## src/rtl/pipelined_control_unit.sv

```systemverilog
// Registered ID-stage decoder: RV32I control bundle held in the ID/EX register,
// with load-use bubbles and optional RV32M decode/occupancy (define RV32M_EN).
module pipelined_control_unit #(
    parameter int LOAD_USE_BUBBLES = 1,
    parameter int MUL_LATENCY      = 2,
    parameter int DIV_LATENCY      = 16
) (
    input  logic        clk,
    input  logic        rst_n,
    input  logic        flush,
    input  logic        in_valid,
    output logic        in_ready,
    input  logic [31:0] instr,
    output logic        out_valid,
    input  logic        ex_ready,
    output logic [3:0]  ALUControl,
    output logic        ALUSrc,
    output logic        MemWrite,
    output logic        RegWrite,
    output logic        Branch,
    output logic        Jump,
    output logic        memUnsigned,
    output logic [1:0]  ResultSrc,
    output logic [2:0]  ImmSrc,
    output logic [1:0]  memSize,
    output logic [2:0]  branchType,
    output logic [4:0]  rd,
    output logic [4:0]  rs1,
    output logic [4:0]  rs2,
    output logic        mdu_op,
    output logic [2:0]  mdu_funct,
    output logic        illegal
);
    localparam int LAT_MAX  = (DIV_LATENCY > MUL_LATENCY) ? DIV_LATENCY : MUL_LATENCY;
    localparam int WAIT_MAX = (LAT_MAX > LOAD_USE_BUBBLES) ? LAT_MAX : LOAD_USE_BUBBLES;
    localparam int CNT_W    = $clog2(WAIT_MAX + 1);

    typedef enum logic [1:0] {RUN, LU_BUBBLE, MDU_WAIT} state_t;

    typedef enum logic [3:0] {
        ALU_ADD = 4'd0, ALU_SUB, ALU_AND, ALU_OR, ALU_XOR, ALU_SLT,
        ALU_SLTU, ALU_SLL, ALU_SRL, ALU_SRA, ALU_PASSB
    } alu_op_t;

    typedef struct packed {
        logic [3:0] alu_control;
        logic       alu_src;
        logic       mem_write;
        logic       reg_write;
        logic       branch;
        logic       jump;
        logic       mem_unsigned;
        logic [1:0] result_src;
        logic [2:0] imm_src;
        logic [1:0] mem_size;
        logic [2:0] branch_type;
        logic [4:0] rd;
        logic [4:0] rs1;
        logic [4:0] rs2;
        logic       mdu_op;
        logic [2:0] mdu_funct;
        logic       illegal;
        logic       is_load;
    } bundle_t;

    function automatic alu_op_t alu_sel(input logic [2:0] f3, input logic alt);
        case (f3)
            3'b000:  return alt ? ALU_SUB : ALU_ADD;
            3'b001:  return ALU_SLL;
            3'b010:  return ALU_SLT;
            3'b011:  return ALU_SLTU;
            3'b100:  return ALU_XOR;
            3'b101:  return alt ? ALU_SRA : ALU_SRL;
            3'b110:  return ALU_OR;
            default: return ALU_AND;
        endcase
    endfunction

    state_t              state_q, state_d;
    logic [CNT_W-1:0]    cnt_q, cnt_d;
    logic                out_valid_q, out_valid_d;
    bundle_t             bundle_q, bundle_d, dec;
    logic [6:0]          opcode, funct7;
    logic [2:0]          funct3;
    logic                lu_hazard, mdu_block;

    assign opcode = instr[6:0];
    assign funct3 = instr[14:12];
    assign funct7 = instr[31:25];

    always_comb begin
        dec          = '0;
        dec.mem_size = 2'b10;
        dec.rd       = instr[11:7];
        dec.rs1      = instr[19:15];
        case (opcode)
            7'b0110011: begin
                dec.rs2 = instr[24:20];
                if (funct7 == 7'b0000001) begin
`ifdef RV32M_EN
                    dec.mdu_op    = 1'b1;
                    dec.mdu_funct = funct3;
                    dec.reg_write = 1'b1;
`else
                    dec.illegal   = 1'b1;
`endif
                end else if (funct7 == 7'b0 ||
                             (funct7 == 7'b0100000 && (funct3 == 3'b000 || funct3 == 3'b101))) begin
                    dec.reg_write   = 1'b1;
                    dec.alu_control = alu_sel(funct3, funct7[5]);
                end else begin
                    dec.illegal = 1'b1;
                end
            end
            7'b0010011: begin
                dec.alu_src = 1'b1;
                if ((funct3 == 3'b001 && funct7 != 7'b0) ||
                    (funct3 == 3'b101 && funct7 != 7'b0 && funct7 != 7'b0100000)) begin
                    dec.illegal = 1'b1;
                end else begin
                    dec.reg_write   = 1'b1;
                    dec.alu_control = alu_sel(funct3, (funct3 == 3'b101) && funct7[5]);
                end
            end
            7'b0000011: begin
                dec.alu_src      = 1'b1;
                dec.result_src   = 2'b01;
                dec.mem_size     = funct3[1:0];
                dec.mem_unsigned = funct3[2];
                dec.reg_write    = 1'b1;
                dec.is_load      = 1'b1;
                dec.illegal      = (funct3[1:0] == 2'b11) || (funct3 == 3'b110);
            end
            7'b0100011: begin
                dec.rs2       = instr[24:20];
                dec.rd        = '0;
                dec.alu_src   = 1'b1;
                dec.imm_src   = 3'b001;
                dec.mem_size  = funct3[1:0];
                dec.mem_write = 1'b1;
                dec.illegal   = funct3[2] || (funct3[1:0] == 2'b11);
            end
            7'b1100011: begin
                dec.rs2         = instr[24:20];
                dec.rd          = '0;
                dec.imm_src     = 3'b010;
                dec.alu_control = ALU_SUB;
                dec.branch_type = funct3;
                dec.branch      = 1'b1;
                dec.illegal     = (funct3[2:1] == 2'b01);
            end
            7'b0110111: begin
                dec.rs1         = '0;
                dec.alu_src     = 1'b1;
                dec.imm_src     = 3'b011;
                dec.alu_control = ALU_PASSB;
                dec.reg_write   = 1'b1;
            end
            7'b0010111: begin
                dec.rs1       = '0;
                dec.alu_src   = 1'b1;
                dec.imm_src   = 3'b100;
                dec.reg_write = 1'b1;
            end
            7'b1101111: begin
                dec.rs1        = '0;
                dec.imm_src    = 3'b100;
                dec.result_src = 2'b10;
                dec.reg_write  = 1'b1;
                dec.jump       = 1'b1;
            end
            7'b1100111: begin
                dec.alu_src    = 1'b1;
                dec.result_src = 2'b10;
                dec.reg_write  = 1'b1;
                dec.jump       = 1'b1;
                dec.illegal    = (funct3 != 3'b000);
            end
            default: dec.illegal = 1'b1;
        endcase
        // Illegal bundles still flow to EX but must have no architectural side effects.
        if (dec.illegal) begin
            dec.reg_write = 1'b0;
            dec.mem_write = 1'b0;
            dec.branch    = 1'b0;
            dec.jump      = 1'b0;
            dec.is_load   = 1'b0;
        end
    end

    assign lu_hazard = (LOAD_USE_BUBBLES > 0) && in_valid && out_valid_q && bundle_q.is_load &&
                       (bundle_q.rd != '0) && ((dec.rs1 == bundle_q.rd) || (dec.rs2 == bundle_q.rd));
    assign mdu_block = out_valid_q && bundle_q.mdu_op &&
                       (bundle_q.mdu_funct[2] ? (DIV_LATENCY > 1) : (MUL_LATENCY > 1));

    // Wait states load N-1 (bubbles) / LAT-2 (MDU); the count==0 cycle already accepts.
    always_comb begin
        state_d     = state_q;
        cnt_d       = cnt_q;
        out_valid_d = out_valid_q;
        bundle_d    = bundle_q;
        in_ready    = 1'b0;
        case (state_q)
            RUN: begin
                in_ready = (!out_valid_q || ex_ready) && !lu_hazard && !mdu_block;
                if (in_valid && in_ready) begin
                    bundle_d    = dec;
                    out_valid_d = 1'b1;
                end else if (out_valid_q && ex_ready) begin
                    out_valid_d = 1'b0;
                    if (lu_hazard) begin
                        state_d = LU_BUBBLE;
                        cnt_d   = CNT_W'(LOAD_USE_BUBBLES - 1);
                    end else if (mdu_block) begin
                        state_d = MDU_WAIT;
                        cnt_d   = bundle_q.mdu_funct[2] ? CNT_W'(DIV_LATENCY - 2)
                                                        : CNT_W'(MUL_LATENCY - 2);
                    end
                end
            end
            LU_BUBBLE, MDU_WAIT: begin
                if (cnt_q == '0) begin
                    in_ready = 1'b1;
                    state_d  = RUN;
                    if (in_valid) begin
                        bundle_d    = dec;
                        out_valid_d = 1'b1;
                    end
                end else begin
                    cnt_d = cnt_q - 1'b1;
                end
            end
            default: state_d = RUN;
        endcase
        if (flush) begin
            in_ready    = 1'b1;
            out_valid_d = 1'b0;
            bundle_d    = bundle_q;
            state_d     = RUN;
            cnt_d       = '0;
        end
    end

    always_ff @(posedge clk or negedge rst_n) begin
        if (!rst_n) begin
            state_q           <= RUN;
            cnt_q             <= '0;
            out_valid_q       <= 1'b0;
            bundle_q          <= '0;
            bundle_q.mem_size <= 2'b10;
        end else begin
            state_q     <= state_d;
            cnt_q       <= cnt_d;
            out_valid_q <= out_valid_d;
            bundle_q    <= bundle_d;
        end
    end

    assign out_valid   = out_valid_q;
    assign ALUControl  = bundle_q.alu_control;
    assign ALUSrc      = bundle_q.alu_src;
    assign MemWrite    = bundle_q.mem_write;
    assign RegWrite    = bundle_q.reg_write;
    assign Branch      = bundle_q.branch;
    assign Jump        = bundle_q.jump;
    assign memUnsigned = bundle_q.mem_unsigned;
    assign ResultSrc   = bundle_q.result_src;
    assign ImmSrc      = bundle_q.imm_src;
    assign memSize     = bundle_q.mem_size;
    assign branchType  = bundle_q.branch_type;
    assign rd          = bundle_q.rd;
    assign rs1         = bundle_q.rs1;
    assign rs2         = bundle_q.rs2;
    assign mdu_op      = bundle_q.mdu_op;
    assign mdu_funct   = bundle_q.mdu_funct;
    assign illegal     = bundle_q.illegal;
endmodule

```

## config.mk

```make
export PLATFORM = ihp-sg13g2
export DESIGN_NAME = pipelined_control_unit
export DESIGN_NICKNAME = d
export VERILOG_FILES = /design/src/rtl/pipelined_control_unit.sv
export SDC_FILE = /design/constraint.sdc
export NUM_CORES = 1
export LEC_CHECK = 0
export BUFFER_PORTS_ARGS = -buffer_cell sg13g2_buf_4
export CORE_ASPECT_RATIO = 1.4
export CORE_UTILIZATION = 49
export DETAILED_ROUTE_END_ITERATION = 8
export PLACE_DENSITY = 0.78
export SYNTH_ARGS = -nofsm -noshare
export SYNTH_HDL_FRONTEND = slang
export SYNTH_SLANG_ARGS = --single-unit
```

## constraint.sdc

```tcl
create_clock -name clk -period 1.6 [get_ports clk]
set_input_delay 0.08 -clock clk [delete_from_list [all_inputs] [get_ports clk]]
set_output_delay 0.08 -clock clk [all_outputs]
set_load 0.02 [all_outputs]
```

==> results.yml, run 1 <==
floorplan:
  coreArea_um2: 10100
  taps: 0
  initial_core_util: 0.507
  ios: 79
  core.rowCount: 31
  die_w_um: 121
  die_area_um2: 18900
  die_h_um: 156
setup_path:
  startpoint: "rd[1]$_DFFE_PN0P_"
  critical_path_arrival_ns: 1.60
  rrSetupSlack_ns: 0.12
  crit_path_end: "Branch$_DFFE_PN0P_"
  reg2reg_from: "rd[1]$_DFFE_PN0P_"
  criticalPathCategory: "flip-flop to flip-flop"
  regToRegEndpoint: "Branch$_DFFE_PN0P_"
  ff2ff_path_depth: 8
  cp_data_required_time_ns: 1.72
  endpoint_kind: "flip-flop"
  critPathMaxFanout: 8
  cp-start-kind: "flip-flop"
power:
  clockPowerShare: 0.189
  power_frac_seq: 0.660
  p_total_w: 0.00245
  switching_share: 0.183
  power_frac_comb: 0.151
  leakage_nw: 282
  internal_power_w: 0.00200
  vdd_drop_max_mv: 3.31
  p_per_area_nw_per_um2: 391
  p_switching_w: 0.000449
synthesis:
  postSynthAreaPerCell_um2: 16.4
  ys_top_cells_by_count: "dfrbpq_1 (45), mux2_1 (40), buf_1 (39)"
  synth.most_common_cell: "dfrbpq_1"
  syn_inst: 312
  synth_top_cell_area_share: 0.432
  synth_top_cell_by_area: "dfrbpq_1"
  synth.distinct_cells: 33
  yosysWarnings: 1
  synth_flop_cell: "dfrbpq_1"
  ys_ff_latch: 45
  synth_area_leaders: "dfrbpq_1 (43%), mux2_1 (14%), buf_1 (5.5%), o21ai_1 (3.2%), and2_1 (3.0%)"
  synth.yosys.seq_area_share: 0.432
  synth_area_um2: 5110
cells_and_area:
  syn2layout_area_growth_pct: 22.5
  nets: 431
  post-route-util: 0.622
  antenna_cells: 0
  final_layout_size_suffix_gt1_frac: 0.251
  fillCellCount: 522
timing:
  drv_fanout: 0
  fmax_mhz: 677
  rsz0062_at_grt: "false"
  worstMarginPinSlew_ns: 0.259
  max_slew_margin: 0.897
  min_period_over_period: 0.923
  clock_skew_ns: 0.00713
  finalCriticalPeriod_ns: 1.48
  slew_viol_final: 0
  hold_violations: 0
  finalSetupViolCount: 0
routing:
  vias: 2373
  vias_per_cell: 6.01
  drc_errors: 0
  drt_iter0_drc: 129
  postRouteAntennaNets: 0
  drt-pass1-iter-count: 4
  drt_wl_total_um: 10300
  wl_per_cell_um: 26.2
clock_tree:
  htreeDepth: 3
  cts_buffer_depth: 2
  cts_sinks: 45
  cts-root-buf: "buf_4"
  clkTransAtPathRegs_ns: 0.05
  clk_latency_ns: 0.24
  cts_made_buffers: 9
  tritoncts: "done"
grt:
  grt_pass1_vias: 2364
  grt_max_degree: 9
  antenna_found_initial: 0
  gr-usage-all-layers: 0.0784
  grt_pass1_wl_um: 16100
  grt_overflow: 0
placed_design:
  gp_congestion: 0.551
  port_buffers: 74
  dpl.hpwl_um: 8530
run_status:
  outcome: "completed"
run:
  cap_violations: 0
worst_hold_path:
  hold_class: "primary input to async pin"
-- state kept, by name (all words and copies together) (netlist names), 2 cells and up --
| signal | count |
|---|---|
| ALUControl | 4 |
| ImmSrc | 3 |
| ResultSrc | 2 |
| branchType | 3 |
| cnt_q | 5 |
| memSize | 2 |
| rd | 5 |
| rs1 | 5 |
| rs2 | 5 |
| state_q | 2 |
-- cells in the final DEF, fill, tap and decap left out --
| cell | Yosys | routed |
|---|---|---|
| a21oi_1 | 16 | 16 |
| nand2b_1 | 8 | 8 |
| buf_4 | 2 | 83 |
| buf_8 | 1 | 4 |
| nand2_1 | 12 | 12 |
| mux2_1 | 40 | 40 |
| dfrbpq_2 | 0 | 3 |
| and2_1 | 17 | 17 |
| nor2b_1 | 10 | 10 |
| xor2_1 | 3 | 3 |
| nand2b_2 | 1 | 1 |
| dfrbpq_1 | 45 | 42 |
| o21ai_1 | 18 | 18 |
| nand3_1 | 6 | 6 |
| a21o_1 | 1 | 1 |
| tielo | 1 | 4 |
| buf_1 | 39 | 33 |
| xnor2_1 | 5 | 5 |
| a221oi_1 | 3 | 3 |
| inv_1 | 15 | 18 |
| nand3b_1 | 4 | 4 |
| or3_1 | 2 | 2 |
| nor4_1 | 7 | 7 |
| and3_1 | 1 | 1 |
| nor3_2 | 3 | 5 |
| nor4_2 | 1 | 1 |
| nand4_1 | 2 | 2 |
| a22oi_1 | 3 | 3 |
| dlygate4sd3_1 | 0 | 1 |
| nor2_1 | 19 | 19 |
| buf_2 | 1 | 2 |
| nor3_1 | 17 | 15 |
| or2_1 | 3 | 3 |
| or4_1 | 3 | 3 |
-- how the worst min path moves through the flow --
stage                                      endpoint  slack, ns  cells after the start
final                        state_q[1]$_DFFE_PN0P_       0.05                      1
after floorplan           ALUControl[0]$_DFFE_PN0P_       0.18                      0
after global routing         state_q[1]$_DFFE_PN0P_       0.03                      1
after global placement         cnt_q[2]$_DFFE_PN0P_       0.23                      2
after detailed placement       cnt_q[2]$_DFFE_PN0P_       0.23                      2
after CTS                     out_valid$_DFFE_PN0P_       0.03                      3
-- kinds of logic after synthesis --
group	synth area share
AO/OA/AOI/OAI	0.0778
XOR/XNOR	0.0227
buffers and inverters	0.110
flip-flops	0.432
multiplexers	0.142
other	0.00142
AND/OR/NAND/NOR	0.214
-- power by group through the flow --
stage / Combinational [W] / Clock (W) / Sequential [W]
3_5_place_dp: 0.000361 / 0 / 0.00163
5_1_grt: 0.000398 / 0.000514 / 0.00162
2_1_floorplan: 0.000216 / 0 / 0.00162
4_1_cts: 0.000364 / 0.000477 / 0.00161
6_report: 0.000370 / 0.000462 / 0.00161
3_3_place_gp: 0.000357 / 0 / 0.00163
-- per-layer routing --
layer / routed length, µm / global-route usage / vias up
Metal1: - / - / 1243
Metal5: 0 / 0 / -
Metal4: 513 / 0.000487 / 0
Metal3: 4200 / 0.114 / 87
Metal2: 5630 / 0.209 / 1043
-- worst max-delay path: stages, from the launching register on --
cell,delay [ns]
dfrbpq_1,0.27
nand2b_1,0.12
nand4_1,0.12
a221oi_1,0.22
nor3_2,0.07
o21ai_1,0.17
buf_8,0.14
buf_1,0.10
mux2_1,0.16
-- cell type report --
class,count,area [µm²],share of cell area
multi-input cells,205,2350,0.375
repair buffers,114,1440,0.231
inverters,15,81.6,0.0130
tie cells,4,29.0,0.00464
flip-flops and latches,45,2210,0.353
clock buffers,9,131,0.0209
clock inverters,3,16.3,0.00261
-- timing repair --
action	4_1_cts	5_1_grt
hold buffers	1	0
setup buffers	0	3
hold endpoints to repair	1	0
gates resized for setup	1	5
setup endpoints to repair	1	36
pin swaps	0	5
-- metrics by stage --
step           setup TNS (ns)  hold slack (ns)  cells  setup slack (ns)  instance area, µm²
3_5_place_dp            -1.85            0.234    379           -0.0860                6050
6_report                    0           0.0458    395             0.124                6260
2_1_floorplan               0            0.177    315            0.0708                5130
4_1_cts                     0           0.0338    392            0.0135                6220
5_1_grt                     0           0.0331    395           0.00924                6260
3_3_place_gp                0            0.230    379           0.00812                6050
Power figures use the tool's default switching activity.
==> run 2, diff against run 1 <==
PLACE_DENSITY = not set   (was 0.78)
PLACE_DENSITY_LB_ADDON = 0.2   (was not set)
==> results.yml, run 2 (synthesis gave the netlist of run 1 again) <==
routing:
  vias_per_cell: 5.74
  drc_errors: 0
  drt-pass1-iter-count: 4
  vias: 2266
  wl_per_cell_um: 26.3
  postRouteAntennaNets: 0
  drt_iter0_drc: 149
  drt_wl_total_um: 10400
grt:
  grt_pass1_wl_um: 16200
  antenna_found_initial: 0
  gr-usage-all-layers: 0.0794
  grt_pass1_vias: 2354
  grt_max_degree: 9
  grt_overflow: 0
floorplan:
  ios: 79
  initial_core_util: 0.507
  core.rowCount: 31
  coreArea_um2: 10100
  die_w_um: 121
  die_area_um2: 18900
  taps: 0
  die_h_um: 156
timing:
  max_slew_margin: 0.892
  hold_violations: 0
  hold_slack_ns: 0.0463
  finalCriticalPeriod_ns: 1.49
  min_period_over_period: 0.933
  tns_ns: 0
  slew_viol_final: 0
  finalSetupViolCount: 0
  clock_skew_ns: 0.00448
  fmax_mhz: 670
  worstMarginPinSlew_ns: 0.271
  rsz0062_at_grt: "false"
  drv_fanout: 0
clock_tree:
  clk_latency_ns: 0.24
  cts_buffer_depth: 2
  clkTransAtPathRegs_ns: 0.05
  cts_sinks: 45
  tritoncts: "done"
  htreeDepth: 3
  cts_made_buffers: 9
  cts-root-buf: "buf_4"
  cts_setup_buffers: 0
cells_and_area:
  final_layout_size_suffix_gt1_frac: 0.248
  layoutNonFillerInstCount: 395
  final_cell_area_um2: 6300
  syn2layout_area_growth_pct: 23.4
  mostFrequentLayoutCells: "buf_4 (84), dfrbpq_1 (44), mux2_1 (40)"
  nets: 431
  antenna_cells: 0
  layout_commonest_cell: "buf_4"
placed_design:
  place_inst: 382
  port_buffers: 74
  gp_congestion: 0.558
  dpl.hpwl_um: 8620
  placed_area_um2: 6140
power:
  p_per_area_nw_per_um2: 387
  leakage_nw: 282
  p_total_w: 0.00244
  vdd_drop_max_mv: 4.50
run:
  cap_violations: 0
setup_path:
  rrSetupSlack_ns: 0.11
  cp-start-kind: "flip-flop"
  criticalPathCategory: "flip-flop to flip-flop"
  ff2ff_path_depth: 9
  critical_path_arrival_ns: 1.61
  regToRegEndpoint: "branchType[2]$_DFFE_PN0P_"
  endpoint_kind: "flip-flop"
  cp_data_required_time_ns: 1.72
  reg2reg_from: "rd[2]$_DFFE_PN0P_"
  critPathMaxFanout: 8
worst_hold_path:
  holdPathStages: 3
  min_to: "out_valid$_DFFE_PN0P_"
  holdCritStartpoint: "in_valid"
  hold_class: "primary input to flip-flop"
run_status:
  outcome: "completed"
## run 2: final cells by class
type,instances,area [µm²]
Tie cell,4,29.0
Timing Repair Buffer,114,1500
Fill cell,518,3770
Clock buffer,9,131
Sequential cell,45,2210
Clock inverter,3,16.3
Multi-Input combinational cell,205,2330
Inverter,15,81.6
## run 2: what timing repair did
| action | in CTS | in global routing |
|---|---|---|
| hold buffers | 1 | 0 |
| setup endpoints to repair | 0 | 2 |
| gates resized for setup | 0 | 1 |
| endpoints found under the hold margin | 1 | 0 |
## run 2: report_power, final
group          switching [W]  total, W  internal, W
clock               0.000243  0.000456     0.000212
sequential         0.0000375   0.00161      0.00158
combinational       0.000159  0.000368     0.000209
## run 2: worst max-delay path by stage
stage	startpoint	endpoint	slack [ns]	cells past startpoint
finish	rd[2]$_DFFE_PN0P_	branchType[2]$_DFFE_PN0P_	0.11	9
global route	rd[2]$_DFFE_PN0P_	in_ready	0.02	8
CTS	rd[2]$_DFFE_PN0P_	branchType[2]$_DFFE_PN0P_	0.08	9
detailed placement	instr[3]	ALUSrc$_DFFE_PN0P_	-0.05	11
global placement	instr[3]	ALUSrc$_DFFE_PN0P_	-0.03	11
floorplan	instr[3]	ALUSrc$_DFFE_PN0P_	0.07	10
## run 2: worst max-delay path, stage by stage (launching register included)
cell      delay (ns)
dfrbpq_2        0.22
xnor2_1         0.09
and3_1          0.13
o21ai_1         0.08
a221oi_1        0.21
nor3_1          0.10
o21ai_1         0.15
buf_8           0.14
buf_8           0.09
mux2_1          0.16
## run 2: through the flow
step	setup slack [ns]	util
floorplan	0.0708	-
global placement	-0.0315	0.609
detailed placement	-0.0491	0.609
CTS	0.0815	0.626
global route	0.0199	0.626
finish	0.108	0.626
## run 2: routing by layer
layer	wire, µm	track usage
Metal4	140	0
Metal3	4090	0.111
Metal2	6170	0.217
Metal5	0	0
==> run 3, diff against run 2 <==
ABC_AREA = 1   (was not set)
CORE_UTILIZATION = 50   (was 49)
==> results.yml, run 3 <==
run_status:
  outcome: "completed"
placed_design:
  port_buffers: 74
  place_inst: 511
  gp_congestion: 0.566
  dp_slack_ns: -0.0718
  dpl.hpwl_um: 9480
cells_and_area:
  mostFrequentLayoutCells: "nand2_1 (97), buf_4 (84), buf_1 (56)"
  layoutNonFillerInstCount: 524
  antenna_cells: 0
  final_layout_size_suffix_gt1_frac: 0.256
  layout_commonest_cell: "nand2_1"
  post-route-util: 0.664
  nets: 560
  syn2layout_area_growth_pct: 26.5
grt:
  gr-usage-all-layers: 0.0818
  grt_overflow: 0
  grt_pass1_wl_um: 17300
  antenna_found_initial: 0
  grt_pass1_vias: 2751
  grt_max_degree: 9
floorplan:
  coreArea_um2: 10100
  die_area_um2: 19200
  die_h_um: 157
  ios: 79
  core.rowCount: 31
  die_w_um: 122
  taps: 0
  initial_core_util: 0.525
timing:
  finalSetupViolCount: 0
  finalCriticalPeriod_ns: 1.48
  rsz0062_at_grt: "false"
  max_slew_margin: 0.910
  drv_fanout: 0
  clock_skew_ns: 0.00490
  hold_violations: 0
  worstMarginPinSlew_ns: 0.226
  slew_viol_final: 0
  min_period_over_period: 0.925
  fmax_mhz: 676
  tns_ns: 0
  layout_setup_ws_ns: 0.121
clock_tree:
  clk_latency_ns: 0.23
  cts_sinks: 45
  cts_buffer_depth: 2
  cts_made_buffers: 9
  cts_hold_buf: 0
  tritoncts: "done"
  htreeDepth: 3
  cts-root-buf: "buf_4"
  clkTransAtPathRegs_ns: 0.05
synthesis:
  synth_area_um2: 5310
  ys_ff_latch: 45
  postSynthAreaPerCell_um2: 13.0
  syn_inst: 408
  synth_top_cell_area_share: 0.415
  synth.distinct_cells: 30
  synth_area_leaders: "dfrbpq_1 (41%), nand2_1 (13%), nand3_1 (8.4%), nand2_2 (5.3%), buf_1 (5.1%)"
  synth.most_common_cell: "nand2_1"
  synth.yosys.seq_area_share: 0.415
  synth_flop_cell: "dfrbpq_1"
  ys_top_cells_by_count: "nand2_1 (97), nand3_1 (49), dfrbpq_1 (45)"
  synth_top_cell_by_area: "dfrbpq_1"
  yosysWarnings: 1
routing:
  drc_errors: 0
  vias: 2755
  drt-pass1-iter-count: 4
  postRouteAntennaNets: 0
  vias_per_cell: 5.26
  wl_per_cell_um: 21.2
  drt_iter0_drc: 183
  drt_wl_total_um: 11100
power:
  p_per_area_nw_per_um2: 549
  p_total_w: 0.00369
  vdd_drop_max_mv: 4.82
  leakage_nw: 249
setup_path:
  ff2ff_path_depth: 12
  path_cells: "buf_4, nand2_2, buf_1, nor2_1, nand3_1, nand2_1, nor2b_2, nand2_1, xor2_1, nor2b_1, nand2_1, nand2_1, nand2_2, buf_1, nand3_1, nand3b_1, buf_4"
  critPathMaxStageDelay_ns: 0.12
  cp-start-kind: "primary input"
  critPathMaxFanout: 7
  criticalPathCategory: "primary input to primary output"
  cp_slowest_cell: "nand3_1"
  endpoint_kind: "primary output"
  critical_path_arrival_ns: 1.40
  cp_data_required_time_ns: 1.52
  cp_common_cell: "nand2_1"
run:
  cap_violations: 0
worst_hold_path:
  hold_class: "primary input to async pin"
==> run 3: cell types whose count changed after synthesis, moves of 17 or more <==
cell	previous run	this run
nand2_1	12	97
inv_1	15	34
mux2_1	40	0
nand2_2	0	26
nor2_1	19	36
nand3_1	6	49
==> run 3: worst paths after layout <==
path / from / end / slack, ns
hold reg to reg: memSize[1]$_DFFE_PN1P_ / memSize[1]$_DFFE_PN1P_ / 0.29
max in group asynchronous: rst_n / ALUSrc$_DFFE_PN0P_ / 1.01
setup reg to reg: cnt_q[0]$_DFFE_PN0P_ / rd[3]$_DFFE_PN0P_ / 0.17
min in group clk: instr[11] / rd[4]$_DFFE_PN0P_ / 0.09
setup / recovery: instr[0] / in_ready / 0.12
hold / removal: rst_n / cnt_q[4]$_DFFE_PN0P_ / 0.07
==> run 3: report_power, final <==
| part | total, W | internal (W) | switching [W] |
|---|---|---|---|
| sequential | 0.00198 | 0.00183 | 0.000154 |
| combinational | 0.00126 | 0.000591 | 0.000667 |
| clock | 0.000451 | 0.000212 | 0.000239 |
| total | 0.00369 | 0.00263 | 0.00106 |
==> run 3: critical path, delay by kind of cell <==
family | cells | cell delay (ns)
buffers and inverters | 4 | 0.33
and+or+nand+nor | 12 | 0.89
xor gates and xnor gates | 1 | 0.10
==> run 3: cells by family (layout without fill, tap and decap cells) <==
| group | Yosys count | in the layout | synth area share |
|---|---|---|---|
| XOR/XNOR | 5 | 5 | 0.0137 |
| buffers and inverters | 82 | 195 | 0.126 |
| AND/OR/NAND/NOR | 242 | 242 | 0.382 |
| other | 1 | 4 | 0.00137 |
| AO/OA/AOI/OAI | 33 | 33 | 0.0618 |
| flip-flops | 45 | 45 | 0.415 |
==> run 3: timing repair <==
item	CTS	global route
endpoints found under the setup margin	0	29
setup buffers	0	1
resized for setup	0	5
==> run 3: per-layer routing <==
layer / vias up / global-route usage / wire (µm)
Metal1: 1525 / - / -
Metal2: 1182 / 0.218 / 6340
Metal3: 48 / 0.116 / 4440
Metal4: 0 / 0.00482 / 325
Metal5: - / 0 / 0
==> run 3: final cells by class <==
class / count / area [µm²]
clock buffers: 9 / 131
flip-flops and latches: 45 / 2200
repair buffers: 146 / 1690
inverters: 37 / 210
tie cells: 4 / 29.0
multi-input cells: 280 / 2440
clock inverters: 3 / 16.3
fillers: 553 / 3400
==> run 3: metrics by stage <==
step	cell area [µm²]	hold WS [ns]
after floorplan	5340	0.177
after global placement	6550	0.277
after detailed placement	6550	0.279
after CTS	6700	0.0639
after global routing	6720	0.0441
final	6720	0.0687
